## src/rtl/unsigned_calc_pkg.sv

```systemverilog
// Shared constants, cursor payload and FSM state type for the 7A-3B+6C inverse solver.
// Also used by the UNSIGNED_CALC_SOLVER_ITER_EN build (iteration-count width W_ITER).
package unsigned_calc_pkg;

    localparam int unsigned W_IN   = 4;
    localparam int unsigned W_OUT  = 9;
    localparam int unsigned W_ACC  = 10;
    localparam int unsigned W_IDX  = 3 * W_IN;
    localparam int unsigned W_ITER = W_IDX + 1;

    localparam int KA     = 7;
    localparam int KB     = 3;
    localparam int KC     = 6;
    localparam int OP_MAX = 15;

    // V change for each carry pattern of the C-fastest scan order
    localparam int DELTA_C = KC;
    localparam int DELTA_B = -(KC * OP_MAX) - KB;
    localparam int DELTA_A = -(KC * OP_MAX) + (KB * OP_MAX) + KA;

    localparam logic [W_IN-1:0]   OP_MAX_U     = W_IN'(OP_MAX);
    localparam logic [W_ITER-1:0] ITER_NOTFOUND = W_ITER'(1 << W_IDX);

    typedef enum logic [1:0] {
        IDLE   = 2'd0,
        SEARCH = 2'd1,
        DONE   = 2'd2
    } state_e;

    // Current search point: operands plus running value V = 7a - 3b + 6c
    typedef struct packed {
        logic [W_IN-1:0]         a;
        logic [W_IN-1:0]         b;
        logic [W_IN-1:0]         c;
        logic signed [W_ACC-1:0] v;
    } cursor_t;

    function automatic logic signed [W_ACC-1:0] sext_target(input logic signed [W_OUT-1:0] t);
        return W_ACC'(t);
    endfunction

endpackage

```

## src/rtl/unsigned_calc_step_v.sv

```systemverilog
// Combinational successor of a search cursor; V advances by constant deltas only.
module unsigned_calc_step_v
    import unsigned_calc_pkg::*;
(
    input  cursor_t cur_i,
    output cursor_t nxt_c_o,
    output logic    last_c_o
);

    localparam logic signed [W_ACC-1:0] D_C = W_ACC'(DELTA_C);
    localparam logic signed [W_ACC-1:0] D_B = W_ACC'(DELTA_B);
    localparam logic signed [W_ACC-1:0] D_A = W_ACC'(DELTA_A);

    logic c_max;
    logic b_max;
    logic a_max;

    assign c_max = (cur_i.c == OP_MAX_U);
    assign b_max = (cur_i.b == OP_MAX_U);
    assign a_max = (cur_i.a == OP_MAX_U);

    always_comb begin
        nxt_c_o  = cur_i;
        last_c_o = a_max && b_max && c_max;
        if (!c_max) begin
            nxt_c_o.c = cur_i.c + W_IN'(1);
            nxt_c_o.v = cur_i.v + D_C;
        end else if (!b_max) begin
            nxt_c_o.c = '0;
            nxt_c_o.b = cur_i.b + W_IN'(1);
            nxt_c_o.v = cur_i.v + D_B;
        end else begin
            nxt_c_o.c = '0;
            nxt_c_o.b = '0;
            nxt_c_o.a = cur_i.a + W_IN'(1);
            nxt_c_o.v = cur_i.v + D_A;
        end
    end

endmodule

```

## src/rtl/unsigned_calc_solver_v.sv

```systemverilog
// Sequential search for the first (A,B,C) with 7A-3B+6C == target, C fastest.
// Optional UNSIGNED_CALC_SOLVER_ITER_EN adds o_iter (indices tested per search).
module unsigned_calc_solver_v
    import unsigned_calc_pkg::*;
(
    input  logic                    i_clk,
    input  logic                    i_rst,
    input  logic                    i_start,
    input  logic signed [W_OUT-1:0] i_target,
    output logic                    o_busy,
    output logic                    o_done,
    output logic                    o_found,
    output logic [W_IN-1:0]         o_au,
    output logic [W_IN-1:0]         o_bu,
    output logic [W_IN-1:0]         o_cu
`ifdef UNSIGNED_CALC_SOLVER_ITER_EN
    ,
    output logic [W_ITER-1:0]       o_iter
`endif
);

    state_e                  state_q, state_d;
    cursor_t                 cur_q, cur_d;
    logic signed [W_ACC-1:0] target_q, target_d;
    logic                    busy_q, busy_d;
    logic                    done_q, done_d;
    logic                    found_q, found_d;
    logic [W_IN-1:0]         au_q, au_d;
    logic [W_IN-1:0]         bu_q, bu_d;
    logic [W_IN-1:0]         cu_q, cu_d;
`ifdef UNSIGNED_CALC_SOLVER_ITER_EN
    logic [W_ITER-1:0]       iter_q, iter_d;
    logic [W_IDX-1:0]        idx;
`endif

    cursor_t step_nxt;
    logic    step_last;
    logic    hit;

    unsigned_calc_step_v u_step (
        .cur_i    (cur_q),
        .nxt_c_o  (step_nxt),
        .last_c_o (step_last)
    );

    assign hit = (cur_q.v == target_q);
`ifdef UNSIGNED_CALC_SOLVER_ITER_EN
    assign idx = {cur_q.a, cur_q.b, cur_q.c};
`endif

    always_ff @(posedge i_clk or posedge i_rst) begin
        if (i_rst) begin
            state_q  <= IDLE;
            cur_q    <= '0;
            target_q <= '0;
            busy_q   <= 1'b0;
            done_q   <= 1'b0;
            found_q  <= 1'b0;
            au_q     <= '0;
            bu_q     <= '0;
            cu_q     <= '0;
`ifdef UNSIGNED_CALC_SOLVER_ITER_EN
            iter_q   <= '0;
`endif
        end else begin
            state_q  <= state_d;
            cur_q    <= cur_d;
            target_q <= target_d;
            busy_q   <= busy_d;
            done_q   <= done_d;
            found_q  <= found_d;
            au_q     <= au_d;
            bu_q     <= bu_d;
            cu_q     <= cu_d;
`ifdef UNSIGNED_CALC_SOLVER_ITER_EN
            iter_q   <= iter_d;
`endif
        end
    end

    // Next state plus result latching; results stay held between searches
    always_comb begin
        state_d  = state_q;
        cur_d    = cur_q;
        target_d = target_q;
        done_d   = 1'b0;
        found_d  = found_q;
        au_d     = au_q;
        bu_d     = bu_q;
        cu_d     = cu_q;
`ifdef UNSIGNED_CALC_SOLVER_ITER_EN
        iter_d   = iter_q;
`endif
        unique case (state_q)
            IDLE: begin
                if (i_start) begin
                    state_d  = SEARCH;
                    cur_d    = '0;
                    target_d = sext_target(i_target);
                end
            end
            SEARCH: begin
                if (hit) begin
                    state_d = DONE;
                    done_d  = 1'b1;
                    found_d = 1'b1;
                    au_d    = cur_q.a;
                    bu_d    = cur_q.b;
                    cu_d    = cur_q.c;
`ifdef UNSIGNED_CALC_SOLVER_ITER_EN
                    iter_d  = W_ITER'(idx) + W_ITER'(1);
`endif
                end else if (step_last) begin
                    state_d = DONE;
                    done_d  = 1'b1;
                    found_d = 1'b0;
                    au_d    = '0;
                    bu_d    = '0;
                    cu_d    = '0;
`ifdef UNSIGNED_CALC_SOLVER_ITER_EN
                    iter_d  = ITER_NOTFOUND;
`endif
                end else begin
                    cur_d = step_nxt;
                end
            end
            DONE: begin
                state_d = IDLE;
            end
            default: begin
                state_d = IDLE;
            end
        endcase
        busy_d = (state_d == SEARCH);
    end

    assign o_busy  = busy_q;
    assign o_done  = done_q;
    assign o_found = found_q;
    assign o_au    = au_q;
    assign o_bu    = bu_q;
    assign o_cu    = cu_q;
`ifdef UNSIGNED_CALC_SOLVER_ITER_EN
    assign o_iter  = iter_q;
`endif

endmodule

```

## config.mk

```make
export PLATFORM = asap7
export DESIGN_NAME = unsigned_calc_solver_v
export DESIGN_NICKNAME = d
export VERILOG_FILES = /design/src/rtl/unsigned_calc_pkg.sv /design/src/rtl/unsigned_calc_step_v.sv /design/src/rtl/unsigned_calc_solver_v.sv
export SDC_FILE = /design/constraint.sdc
export NUM_CORES = 1
export LEC_CHECK = 0
export ABC_AREA = 1
export BUFFER_PORTS_ARGS = -buffer_cell BUFx4_ASAP7_75t_R
export CAP_MARGIN = 40
export CORE_ASPECT_RATIO = 0.5
export CORE_UTILIZATION = 50
export CORNER = BC
export CTS_CLUSTER_SIZE = 28
export DETAILED_ROUTE_END_ITERATION = 12
export GPL_ROUTABILITY_DRIVEN = 0
export PLACE_DENSITY_LB_ADDON = 0.05
export SYNTH_ARGS = -nofsm -noshare
export SYNTH_HDL_FRONTEND = slang
export SYNTH_SLANG_ARGS = --single-unit
export TNS_END_PERCENT = 50
```

## constraint.sdc

```tcl
# times in ps, capacitances in fF
create_clock -name i_clk -period 260 [get_ports i_clk]
set_input_delay 26 -clock i_clk [delete_from_list [all_inputs] [get_ports i_clk]]
set_output_delay 26 -clock i_clk [all_outputs]
set_load 5 [all_outputs]
```

## Yosys cells after proc, flatten, opt, wreduce, memory -nomap -nowiden

Cells that the tools add are included.
Widths: inputs -> output; s select.

| storage, ports and cells | value |
|---|---|
| bits in registers | 48 |
| input port bits | 12 |
| logic and storage cells | 60 |

| cells by class | value |
|---|---|
| add/sub/neg operators | 6 |
| eq/ne operators | 11 |
| mux-type cells | 21 |
| reduce and logical (&&, ||, !) cells | 10 |

Operator list:

| operator | number |
|---|---|
| $mux 22 | 3 |
| $pmux 22 s2 | 1 |
| $mux 4 | 5 |
| $mux 18 | 1 |
| $mux 14 | 1 |
| $add 4x1->4 const B | 3 |
| $eq 4x4->1 const B | 3 |
| $add 10x4->10 const B | 1 |
| $add 10x7->10 const B | 1 |
| $add 10x8->10 const B | 1 |
| $eq 10x9->1 | 1 |
| $mux 8 | 1 |
| $mux 2 | 3 |
| $ne 2x2->1 const B | 3 |
| $reduce_and 6->1 | 1 |
| $mux 1 | 5 |
| $reduce_and 5->1 | 1 |
| $eq 2x1->1 const B | 2 |
| $ne 2x1->1 const B | 2 |
| $pmux 2 s2 | 1 |
| $reduce_and 2->1 | 2 |
| $reduce_and 4->1 | 1 |
| $reduce_bool 2->1 | 2 |
| $logic_and 1x1->1 | 2 |
| $logic_not 2->1 | 1 |

## Depth between registers and ports, before layout

Gate-level depths: netlist (run 1).

| depth | value |
|---|---|
| depth after elaboration | 7 |
| gate-level depth with buffers | 11 |
| mapped depth without buffers | 10 |

## Modules after synthesis

From an unflattened synthesis (run 1), not the netlist that was laid out.

| unflattened totals | value |
|---|---|
| cell total of the unflattened synthesis | 395 |
| area, all modules | 52.955 sq um |

By module, submodules not included:

| module | times used | cells each | area each (sq um) | seq. area each (sq um) |
|---|---|---|---|---|
| unsigned_calc_solver_v | 1 | 267 | 39.541 | 17.438 |
| unsigned_calc_step_v | 1 | 128 | 13.414 | 0.000 |

## Least setup slack after synthesis (run 1)

OpenSTA, ideal clock, no wires.

| timing path | value |
|---|---|
| kind | reg2reg |
| from | register cur_q[14] (netlist bit) |
| to | register cur_q[0] (netlist bit) |
| arrival time | 218.1 ps |
| data required time | 245.0 ps |
| slack | 26.9 ps |
| cell stages (with the launch flop) | 11 |
| buffers on the path | 2 |
| clock period less this slack | 233.1 ps |
| cells stage by stage | DFFASRHQNx1 > NOR2x1 > NAND3x1 > BUFx3 > NOR3x1 > AOI21x1 > NAND2x1 > AOI21x1 > BUFx4f > NAND2x1 > NAND2x1 |

| on the way | value |
|---|---|
| cells in the longest elaborated chain, start to end | 6 |

RTL lines:

| what | line | text |
|---|---|---|
| start: declaration | unsigned_calc_solver_v.sv:23 | `cursor_t cur_q, cur_d;` |
| start signal: assignment | unsigned_calc_solver_v.sv:67 | `cur_q <= cur_d;` |
| $eq 4x4->1 * | unsigned_calc_step_v.sv:19 | `assign b_max = (cur_i.b == OP_MAX_U);` |
| $mux 18 | unsigned_calc_step_v.sv:28 | `end else if (!b_max) begin` |
| $mux 14 | unsigned_calc_step_v.sv:25 | `if (!c_max) begin` |
| $mux 22 | unsigned_calc_solver_v.sv:113 | `end else if (step_last) begin` |
| $mux 22 | unsigned_calc_solver_v.sv:103 | `if (hit) begin` |
| $pmux 22 s2 | unsigned_calc_solver_v.sv:94 | `unique case (state_q)` |

Every way passes the cells marked *; elsewhere a longest branch is shown, timed or not. The select of a mux whose other input is x is not followed.
A chain may end at the register's enable or synchronous reset.

## Worst setup path after layout (run 1)

| timing path | value |
|---|---|
| from | register cur_q[10] (netlist bit) |
| to | register cur_q[0] (netlist bit) |

| on the way | value |
|---|---|
| cells in the longest elaborated chain, start to end | 5 |

RTL lines:

| what | line | text |
|---|---|---|
| $eq 4x4->1 * | unsigned_calc_step_v.sv:18 | `assign c_max = (cur_i.c == OP_MAX_U);` |
| $mux 14 | unsigned_calc_step_v.sv:25 |  |
| $mux 22 | unsigned_calc_solver_v.sv:113 |  |
| $mux 22 | unsigned_calc_solver_v.sv:103 |  |
| $pmux 22 s2 | unsigned_calc_solver_v.sv:94 |  |

Marked as above.

==> flow_summary.yaml, run 1 <==
finish:
  layout.cells.non_filler: 469
  layout_common_cells: "46 x DFFASRHQNx1, 46 x TIEHIx1, 43 x INVx1"
  layout-drive-gt1-share_pct: 25.4
  area_growth_pct: 16.3
  design_area_um2: 52.8
  fin_nets: 432
  antenna_cells: 0
route:
  post-route-drc-count: 0
  vias_per_cell: 6.33
  finalWirelength_um: 777
  ant_nets: 0
  dr.pass1.iters: 2
  dr_wl_m4_um: 51
  drt-m2-wl_um: 353
  wl_m3_um: 362
  drtIter0Drc: 68
  num_vias: 2968
  avgRoutedWirePerCell_um: 1.66
critical_path:
  cp_common_cell: "NAND2x1"
  worstPathCellList: "NOR2x2, NAND3x2, NOR3x1, AOI21x1, NAND2x1, AOI21x1, NAND2x1, NAND2x1"
  reg2reg_slack_ps: 25
  cp.depth: 8
  endpoint: "cur_q[0]$_DFFE_PP0P_"
  path_class: "reg2reg"
  crit_family: "simple AND/OR/NAND/NOR gates"
  crit_slowest_cell: "DFFASRHQNx1"
  start_kind: "register"
  crit_path_max_fanout: 10
  cp_num_buf_inv: 0
  worstReg2RegStart: "cur_q[10]$_DFFE_PP0P_"
  reg2regPathDepth: 8
  crit_arrival_ps: 267
  max_stage_delay_ps: 61
  startpoint: "cur_q[10]$_DFFE_PP0P_"
  crit_path_end_kind: "register"
  required_ps: 292
  r2r_end: "cur_q[0]$_DFFE_PP0P_"
clock_tree:
  path_clk_slew_ps: 22
  post_cts_resize_count: 0
  cts_made_buffers: 5
  root_buffer: "BUFx4"
  insertion_delay_ps: 45
  clock-sinks: 46
  cts_setup_buffers: 0
  cts_buffer_depth: 2
  cts_tree: "built"
  h-tree-depth: 2
placed_design:
  portBuffers: 26
  place_inst: 452
  place_ws_ps: 29.1
  place_area_um2: 51.4
  hpwl_um: 613
floorplanning:
  coreArea_um2: 87.1
  std_cell_rows: 24
  fp.dieArea_um2: 135
  fp.dieH_um: 8.74
  pin_count: 27
  initial_utilization_pct: 52.1
  fp.dieW_um: 15.5
timing:
  timing.final.hold_violations: 0
  setup_ws_ps: 25.1
  final_max_slew_viol_count: 0
  setup-tns-final_ps: 0
  timing.final.crit_share_pct: 90.3
  hold-worst-slack_ps: 8.40
  rsz0062_at_grt: "false"
  final-setup-viol-count: 0
  relSlewSlack_pct: 59.3
  worst_pin_slew_ps: 130
  fmax_mhz: 4260
  period_needed_ps: 235
  skew_ps: 3.24
global_route:
  grt_max_degree: 28
  grt_pass1_vias: 2778
  grt_pass1_wl_um: 1330
  grt_use_total_pct: 7.62
  overflow: 0
flow_run:
  cap_violations: 0
run_status:
  outcome: "finished clean"
synthesis:
  yosys_warnings: 1
  syn_avg_cell_area_um2: 0.136
  ys_types: 32
  syn_inst: 334
  synth_top_area_cell: "DFFASRHQNx1"
  yosysSeqAreaShare_pct: 38.4
  synth_top_area_share_pct: 38.4
  ys_ff_latch: 46
  synth_area_leaders: "DFFASRHQNx1 38%, NOR2x1 7.9%, NAND2x1 7.3%, OAI21x1 5.4%, AO21x1 4.6%"
  syn_area_um2: 45.4
min_path:
  holdPathStages: 3
  hp-class: "in2reg"
power_and_ir_drop:
  pwr_density_cell_nw_per_um2: 6820
  power.leakage_nw: 32.0
  ir_worst_vdd_uv: 2610
-- synth_stat cells, drive strengths merged --
cell type / n
OR4: 1
OA21: 6
DFFASRHQN: 46
XOR2: 11
XNOR2: 7
TIEHI: 1
AOI22: 1
AO22: 1
NAND3: 9
AND4: 1
NOR3: 4
BUF: 16
AOI21: 14
OAI22: 12
OAI21: 21
NOR2: 45
AO21: 24
AND2: 17
OR3: 1
NAND2: 39
INV: 46
AND3: 11
-- cell type report --
class | instances | area [µm²]
Fill cell | 491 | 34.3
Multi-Input combinational cell | 225 | 24.3
Sequential cell | 46 | 17.4
Timing Repair Buffer | 50 | 4.68
Inverter | 46 | 2.13
Tie cell | 46 | 2.01
Tap cell | 48 | 1.40
Clock buffer | 5 | 0.510
Clock inverter | 3 | 0.292
-- sequential cells by signal (all words and copies together) (netlist names) --
| name | cells |
|---|---|
| cur_q | 22 |
| target_q | 9 |
| o_au | 4 |
| o_bu | 4 |
| o_cu | 4 |
| o_busy | 1 |
| o_done | 1 |
| o_found | 1 |
-- through the flow --
stage / util, % / total power [mW]
2_1_floorplan: - / 0.201
3_5_place_dp: 58.9 / 0.209
6_report: 60.6 / 0.360
3_3_place_gp: 58.9 / 0.209
4_1_cts: 60.6 / 0.363
5_1_grt: 60.6 / 0.372
-- how the worst min path moves through the flow --
stage	start	endpoint	slack [ps]
6_report	i_target[8]	target_q[8]$_DFFE_PP0P_	8
5_1_grt	i_target[7]	target_q[7]$_DFFE_PP0P_	7
4_1_cts	i_target[8]	target_q[8]$_DFFE_PP0P_	8
3_5_place_dp	o_found$_DFFE_PP0P_	o_found$_DFFE_PP0P_	38
3_3_place_gp	o_found$_DFFE_PP0P_	o_found$_DFFE_PP0P_	38
2_1_floorplan	i_target[0]	target_q[0]$_DFFE_PP0P_	29
-- kinds of logic after synthesis --
kind of cell | Yosys count | share of synthesized area [%]
and+or+nand+nor | 128 | 27.7
buffers and inverters | 62 | 7.90
AOI/OAI and AO/OA | 79 | 19.5
other | 1 | 0.0963
DFF | 46 | 38.4
xor gates and xnor gates | 18 | 6.42
-- power breakdown --
| group | switching, mW | total (mW) | leakage [nW] | internal (mW) |
|---|---|---|---|---|
| clock network | 0.0993 | 0.155 | 0.609 | 0.0555 |
| registers | 0 | 0.184 | 5.29 | 0.184 |
| logic | 0.0131 | 0.0213 | 26.1 | 0.00812 |
| total | 0.112 | 0.360 | 32.0 | 0.248 |
-- what timing repair did --
action                     CTS  global route
setup endpoints to repair    0             0
hold endpoints to repair     9             0
hold buffers                 9             0
-- routing by layer --
metal	track usage [%]	up-vias	part of all wire [%]
M7	0	-	0
M6	0	0	0
M5	1.13	0	1.2
M4	2.53	13	6.6
M3	14.5	110	47
M2	19.0	1662	45
M1	-	1183	-
-- worst register-to-register path, stage by stage (launching register included) --
cell         delay, ps
DFFASRHQNx1         61
NOR2x2              23
NAND3x2             20
NOR3x1              19
AOI21x1             18
NAND2x1             12
AOI21x1             43
NAND2x1             14
NAND2x1             13
Note: power is estimated with default switching activity, not from simulation.
==> run 2: changes to the inputs <==
--- a/config.mk
+++ b/config.mk
@@ -5,7 +5,6 @@
 export SDC_FILE = /design/constraint.sdc
 export NUM_CORES = 1
 export LEC_CHECK = 0
-export ABC_AREA = 1
 export BUFFER_PORTS_ARGS = -buffer_cell BUFx4_ASAP7_75t_R
 export CAP_MARGIN = 40
 export CORE_ASPECT_RATIO = 0.5
==> run 2 against run 1 <==
Register-to-register slack worse by 2 ps. Synthesized area is 14% lower. Global-route usage is 0.19 points higher. Routed wire length is 6.4% lower. Worst setup slack worse by 2.2 ps. Count of clock-buffer cells in the layout is 1 higher. Synthesized cell count is 20% lower. Highest routed layer unchanged.
==> flow_summary.yaml, run 2 <==
finish:
  layout_common_cells: "46 x DFFASRHQNx1, 46 x TIEHIx1, 33 x INVx1"
  area_growth_pct: 20.3
  final.fill_count: 410
  reg_top3: "cur_q (22), target_q (9)"
  fin_nets: 374
  layout-drive-gt1-share_pct: 32.5
  antenna_cells: 0
  final_util_pct: 63.7
  layout.cells.non_filler: 407
  largest_reg_flops: 22
  regMostFlops: "cur_q"
  seq_area_um2: 17.4
  design_area_um2: 47.2
  multi_input_area_um2: 18.7
critical_path:
  path_class: "reg2reg"
  crit_arrival_ps: 267
  reg2reg_slack_ps: 23
  crit_path_end_kind: "register"
  required_ps: 290
  r2r_end: "cur_q[17]$_DFFE_PP0P_"
  reg2regPathDepth: 7
  startpoint: "cur_q[6]$_DFFE_PP0P_"
  endpoint: "cur_q[17]$_DFFE_PP0P_"
  start_kind: "register"
  worstReg2RegStart: "cur_q[6]$_DFFE_PP0P_"
  crit_path_max_fanout: 8
synthesis:
  synthFlopType: "DFFASRHQNx1"
  synth_top_area_cell: "DFFASRHQNx1"
  yosys_warnings: 1
  syn_avg_cell_area_um2: 0.147
  yosysMostFrequentCell: "DFFASRHQNx1"
  synth_area_leaders: "DFFASRHQNx1 44%, OAI22x1 4.5%, OA21x2 4.4%, AO21x1 4.2%, INVx1 3.7%"
  syn_area_um2: 39.2
  async_reset_ff_share_pct: 100
  synth_commonest_cells: "46 x DFFASRHQNx1, 33 x INVx1, 19 x AO21x1"
  yosysSeqAreaShare_pct: 44.4
  ys_ff_latch: 46
  synth_top_area_share_pct: 44.4
  ys_types: 35
  syn_inst: 267
clock_tree:
  root_buffer: "BUFx4"
  path_clk_slew_ps: 20
  cts_buffer_depth: 2
  cts_setup_buffers: 0
  post_cts_resize_count: 0
  cts_made_buffers: 5
  insertion_delay_ps: 43
  clock-sinks: 46
  cts_tree: "built"
  h-tree-depth: 2
power_and_ir_drop:
  power.leakage_nw: 24.3
  ir_worst_vdd_uv: 9230
  pwr_density_cell_nw_per_um2: 28300
timing:
  skew_ps: 2.52
  final_max_slew_viol_count: 0
  relSlewSlack_pct: 63.0
  worst_pin_slew_ps: 118
  setup_ws_ps: 22.9
  timing.final.crit_share_pct: 91.2
  period_needed_ps: 237
  final-setup-viol-count: 0
  setup-tns-final_ps: 0
  rsz0062_at_grt: "false"
  fmax_mhz: 4220
  timing.final.hold_violations: 0
route:
  ant_nets: 0
  finalWirelength_um: 727
  avgRoutedWirePerCell_um: 1.79
  vias_per_cell: 6.76
  post-route-drc-count: 0
  drtIter0Drc: 45
  dr.pass1.iters: 4
  num_vias: 2750
global_route:
  overflow: 0
  grt_pass1_vias: 2477
  grt_pass1_wl_um: 1200
  grt_use_total_pct: 7.81
  grt_max_degree: 29
floorplanning:
  std_cell_rows: 22
  fp.dieArea_um2: 120
  pin_count: 27
  initial_utilization_pct: 53.0
  fp.dieH_um: 8.26
  fp.dieW_um: 14.5
  coreArea_um2: 74.1
placed_design:
  place_area_um2: 45.8
  hpwl_um: 553
  place_inst: 390
  portBuffers: 26
  place_ws_ps: 28.0
flow_run:
  cap_violations: 0
run_status:
  outcome: "finished clean"
min_path:
  hp-class: "in2reg"
-- run 2: cell count changes after synthesis, sizes merged, moves of 5 or more --
| cell | previous run | this run |
|---|---|---|
| NAND2 | 39 | 17 |
| INV | 46 | 34 |
| NAND3 | 9 | 1 |
| AOI21 | 14 | 5 |
| AOI211 | 0 | 5 |
| OA211 | 0 | 8 |
| OR4 | 1 | 10 |
| OAI21 | 21 | 7 |
| OA21 | 6 | 17 |
| OR3 | 1 | 9 |
| NOR2 | 45 | 10 |
| AND2 | 17 | 8 |
-- run 2: metrics by stage --
step,hold WS [ps],power [mW]
2_1_floorplan,30.9,1.08
3_3_place_gp,38.2,1.18
3_5_place_dp,38.9,1.19
4_1_cts,10.5,1.34
5_1_grt,10.1,1.38
6_report,11.8,1.34
-- run 2: cell type report --
class,count,area share (%)
repair buffers,59,11.6
clock inverters,2,0.340
inverters,34,3.27
multi-input cells,170,39.6
clock buffers,6,1.24
well taps,44,2.72
tie cells,46,4.26
flip-flops and latches,46,36.9
-- run 2: metal layers --
layer  GRT usage, %  vias up  routed length, µm
M1                -     1066                  -
M2             19.5     1550                323
M3             14.6      125                338
M4             3.04        9                 59
M5             1.08        0                  6
M6                0        0                  0
M7                0        -                  0
-- run 2: worst min path at each step --
stage / from / end / slack (ps) / cells past startpoint
2_1_floorplan: i_target[0] / target_q[0]$_DFFE_PP0P_ / 31 / 1
3_3_place_gp: o_found$_DFFE_PP0P_ / o_found$_DFFE_PP0P_ / 38 / 1
3_5_place_dp: o_bu[0]$_DFFE_PP0P_ / o_bu[0]$_DFFE_PP0P_ / 39 / 1
4_1_cts: i_target[6] / target_q[6]$_DFFE_PP0P_ / 11 / 3
5_1_grt: i_target[3] / target_q[3]$_DFFE_PP0P_ / 10 / 3
6_report: i_target[6] / target_q[6]$_DFFE_PP0P_ / 12 / 3
-- run 2: critical path: stages (launching register included) --
cell,delay (ps)
DFFASRHQNx1,54
XOR2x2,25
OR4x1,32
OR4x1,37
NAND2x2,24
INVx5,10
OA211x2,30
AOI21x1,10
-- run 2: repair_timing --
item,4_1_cts,5_1_grt
setup endpoints to repair,0,0
hold buffers,9,0
endpoints found under the hold margin,9,0
-- run 2: cells by family (layout without fill, tap and decap cells) --
family / count (synthesis) / in the layout / share of synthesized area [%]
flip-flops: 46 / 46 / 44.4
buffers and inverters: 50 / 101 / 7.77
XOR/XNOR: 12 / 12 / 4.91
other: 1 / 46 / 0.111
AND/OR/NAND/NOR: 78 / 78 / 18.7
AO/OA/AOI/OAI: 80 / 80 / 24.1
-- run 2: power breakdown --
part	total (mW)	switching, mW	internal [mW]
Sequential	0.441	0.0760	0.365
Combinational	0.751	0.346	0.405
Clock	0.145	0.0888	0.0557
Total	1.34	0.511	0.825
==> run 3: changes to the inputs <==
--- a/config.mk
+++ b/config.mk
@@ -14,6 +14,7 @@
 export DETAILED_ROUTE_END_ITERATION = 12
 export GPL_ROUTABILITY_DRIVEN = 0
 export PLACE_DENSITY_LB_ADDON = 0.05
+export REMOVE_ABC_BUFFERS = 1
 export SYNTH_ARGS = -nofsm -noshare
 export SYNTH_HDL_FRONTEND = slang
 export SYNTH_SLANG_ARGS = --single-unit
==> run 3 against run 2 <==
Clock skew is 0.51 ps higher. Sequential power hardly changed. First-iteration DRC count is 53% higher. Via count is 0.65% higher. Flip-flop and latch count stayed put. Hold slack worse by 0.98 ps. Power is 0.31% higher. Clock power is 6% higher. Non-clock buffer count stayed put. Utilization is 0.28 points higher. Register-to-register slack hardly changed.
==> flow_summary.yaml, run 3 (synthesized netlist as in run 2, its figures left out) <==
power_and_ir_drop:
  ir_worst_vdd_uv: 8170
  pwr_density_cell_nw_per_um2: 28300
  power.leakage_nw: 24.4
  p_total_mw: 1.34
timing:
  period_needed_ps: 238
  skew_ps: 3.03
  setup-tns-final_ps: 0
  timing.final.crit_share_pct: 91.4
  rsz0062_at_grt: "false"
  worst_pin_slew_ps: 118
  fmax_mhz: 4210
  relSlewSlack_pct: 63.2
  final-setup-viol-count: 0
  timing.final.hold_violations: 0
  final_max_slew_viol_count: 0
critical_path:
  crit_path_max_fanout: 8
  cp_num_buf_inv: 1
  crit_family: "simple AND/OR/NAND/NOR gates"
  startpoint: "cur_q[6]$_DFFE_PP0P_"
  crit_path_end_kind: "register"
  worstPathCellList: "XOR2x2, OR4x1, OR4x1, NAND2x2, INVx5, OA211x2, AOI21x1"
  cp_common_cell: "OR4x1"
  start_kind: "register"
  max_stage_delay_ps: 54
  worstReg2RegStart: "cur_q[6]$_DFFE_PP0P_"
  crit_arrival_ps: 269
  path_class: "reg2reg"
  crit_slowest_cell: "DFFASRHQNx1"
  required_ps: 292
floorplanning:
  std_cell_rows: 22
  coreArea_um2: 74.1
  initial_utilization_pct: 53.0
  pin_count: 27
  fp.dieArea_um2: 120
  fp.dieH_um: 8.26
  fp.dieW_um: 14.5
clock_tree:
  insertion_delay_ps: 44
  h-tree-depth: 2
  path_clk_slew_ps: 21
  cts_buffer_depth: 2
  clock-sinks: 46
  cts_made_buffers: 5
  post_cts_resize_count: 0
  cts_tree: "built"
  root_buffer: "BUFx4"
flow_run:
  cap_violations: 0
route:
  finalWirelength_um: 720
  post-route-drc-count: 0
  drt-m2-wl_um: 299
  wl_m3_um: 341
  ant_nets: 0
  avgRoutedWirePerCell_um: 1.77
  dr_wl_m4_um: 69
  drtIter0Drc: 69
  dr.pass1.iters: 4
  num_vias: 2768
  vias_per_cell: 6.80
finish:
  layout-drive-gt1-share_pct: 32.5
  area_growth_pct: 20.8
  largest_reg_flops: 22
  final.fill_count: 384
  fin_nets: 374
  reg_top3: "cur_q (22), target_q (9)"
  layout_common_cells: "46 x DFFASRHQNx1, 46 x TIEHIx1, 33 x INVx1"
  regMostFlops: "cur_q"
  antenna_cells: 0
run_status:
  outcome: "finished clean"
placed_design:
  hpwl_um: 539
  portBuffers: 26
global_route:
  grt_pass1_vias: 2529
  overflow: 0
  grt_max_degree: 47
  grt_pass1_wl_um: 1220
  grt_use_total_pct: 7.88
min_path:
  hp-class: "in2reg"
  min_from: "i_target[3]"
==> run 3: cell count changes in the layout (fill, tap and decap cells not counted) <==
cell          previous run  this run
INVx4                    1         2
BUFx3                   23        24
BUFx6f                   1         0
INVx3                    1         0
CKINVDCx5p33             0         1
BUFx2                   10         9
==> run 3: repair_timing <==
item / 4_1_cts / 5_1_grt
setup buffers: 0 / 0
setup endpoints to repair: 0 / 0
endpoints found under the hold margin: 9 / 0
hold buffers: 9 / 0
==> run 3: final cells by class <==
cell class	instances	area (µm²)	share of cell area, %
Sequential cell	46	17.4	36.8
Clock inverter	3	0.496	1.05
Tie cell	46	2.01	4.24
Timing Repair Buffer	59	5.41	11.4
Multi-Input combinational cell	170	18.7	39.5
Inverter	34	1.55	3.26
Tap cell	44	1.28	2.71
Clock buffer	5	0.510	1.08
==> run 3: worst reg2reg max path: stages (launching register included) <==
cell         delay (ps)
DFFASRHQNx1          54
XOR2x2               26
OR4x1                32
OR4x1                37
NAND2x2              24
INVx5                11
OA211x2              31
AOI21x1              11
==> run 3: metal layers <==
layer	track usage [%]	up-vias	share of wire, %
M1	-	1066	-
M2	19.3	1535	42
M3	15.1	157	47
M4	2.95	10	9.6
M5	1.15	0	1.3
M6	0	0	0
M7	0	-	0
==> run 3: final timing paths <==
path | to | slack (ps) | cells past startpoint
worst min-delay path | target_q[3]$_DFFE_PP0P_ | 11 | 3
worst min register to register | o_found$_DFFE_PP0P_ | 38 | 1
min in group asynchronous | o_au[3]$_DFFE_PP0P_ | 14 | 3
worst max register to register | cur_q[17]$_DFFE_PP0P_ | 22 | 7
worst max-delay path | cur_q[17]$_DFFE_PP0P_ | 22 | 7
max in group asynchronous | cur_q[21]$_DFFE_PP0P_ | 213 | 3
==> run 3: per-stage QoR <==
step,hold WS [ps],setup WS (ps),util (%),std cells,instance area (µm²)
floorplan,30.9,1.38,-,296,39.7
detailed placement,38.5,26.4,61.7,390,45.7
finish,10.8,22.2,64.0,407,47.4
global placement,38.2,30.6,61.7,390,45.7
global route,9.43,16.2,64.0,407,47.4
CTS,10.3,22.9,64.0,407,47.4
==> run 3: power by group <==
group	internal (mW)	switching, mW
Combinational	0.401	0.342
Sequential	0.364	0.0788
Clock	0.0552	0.0983
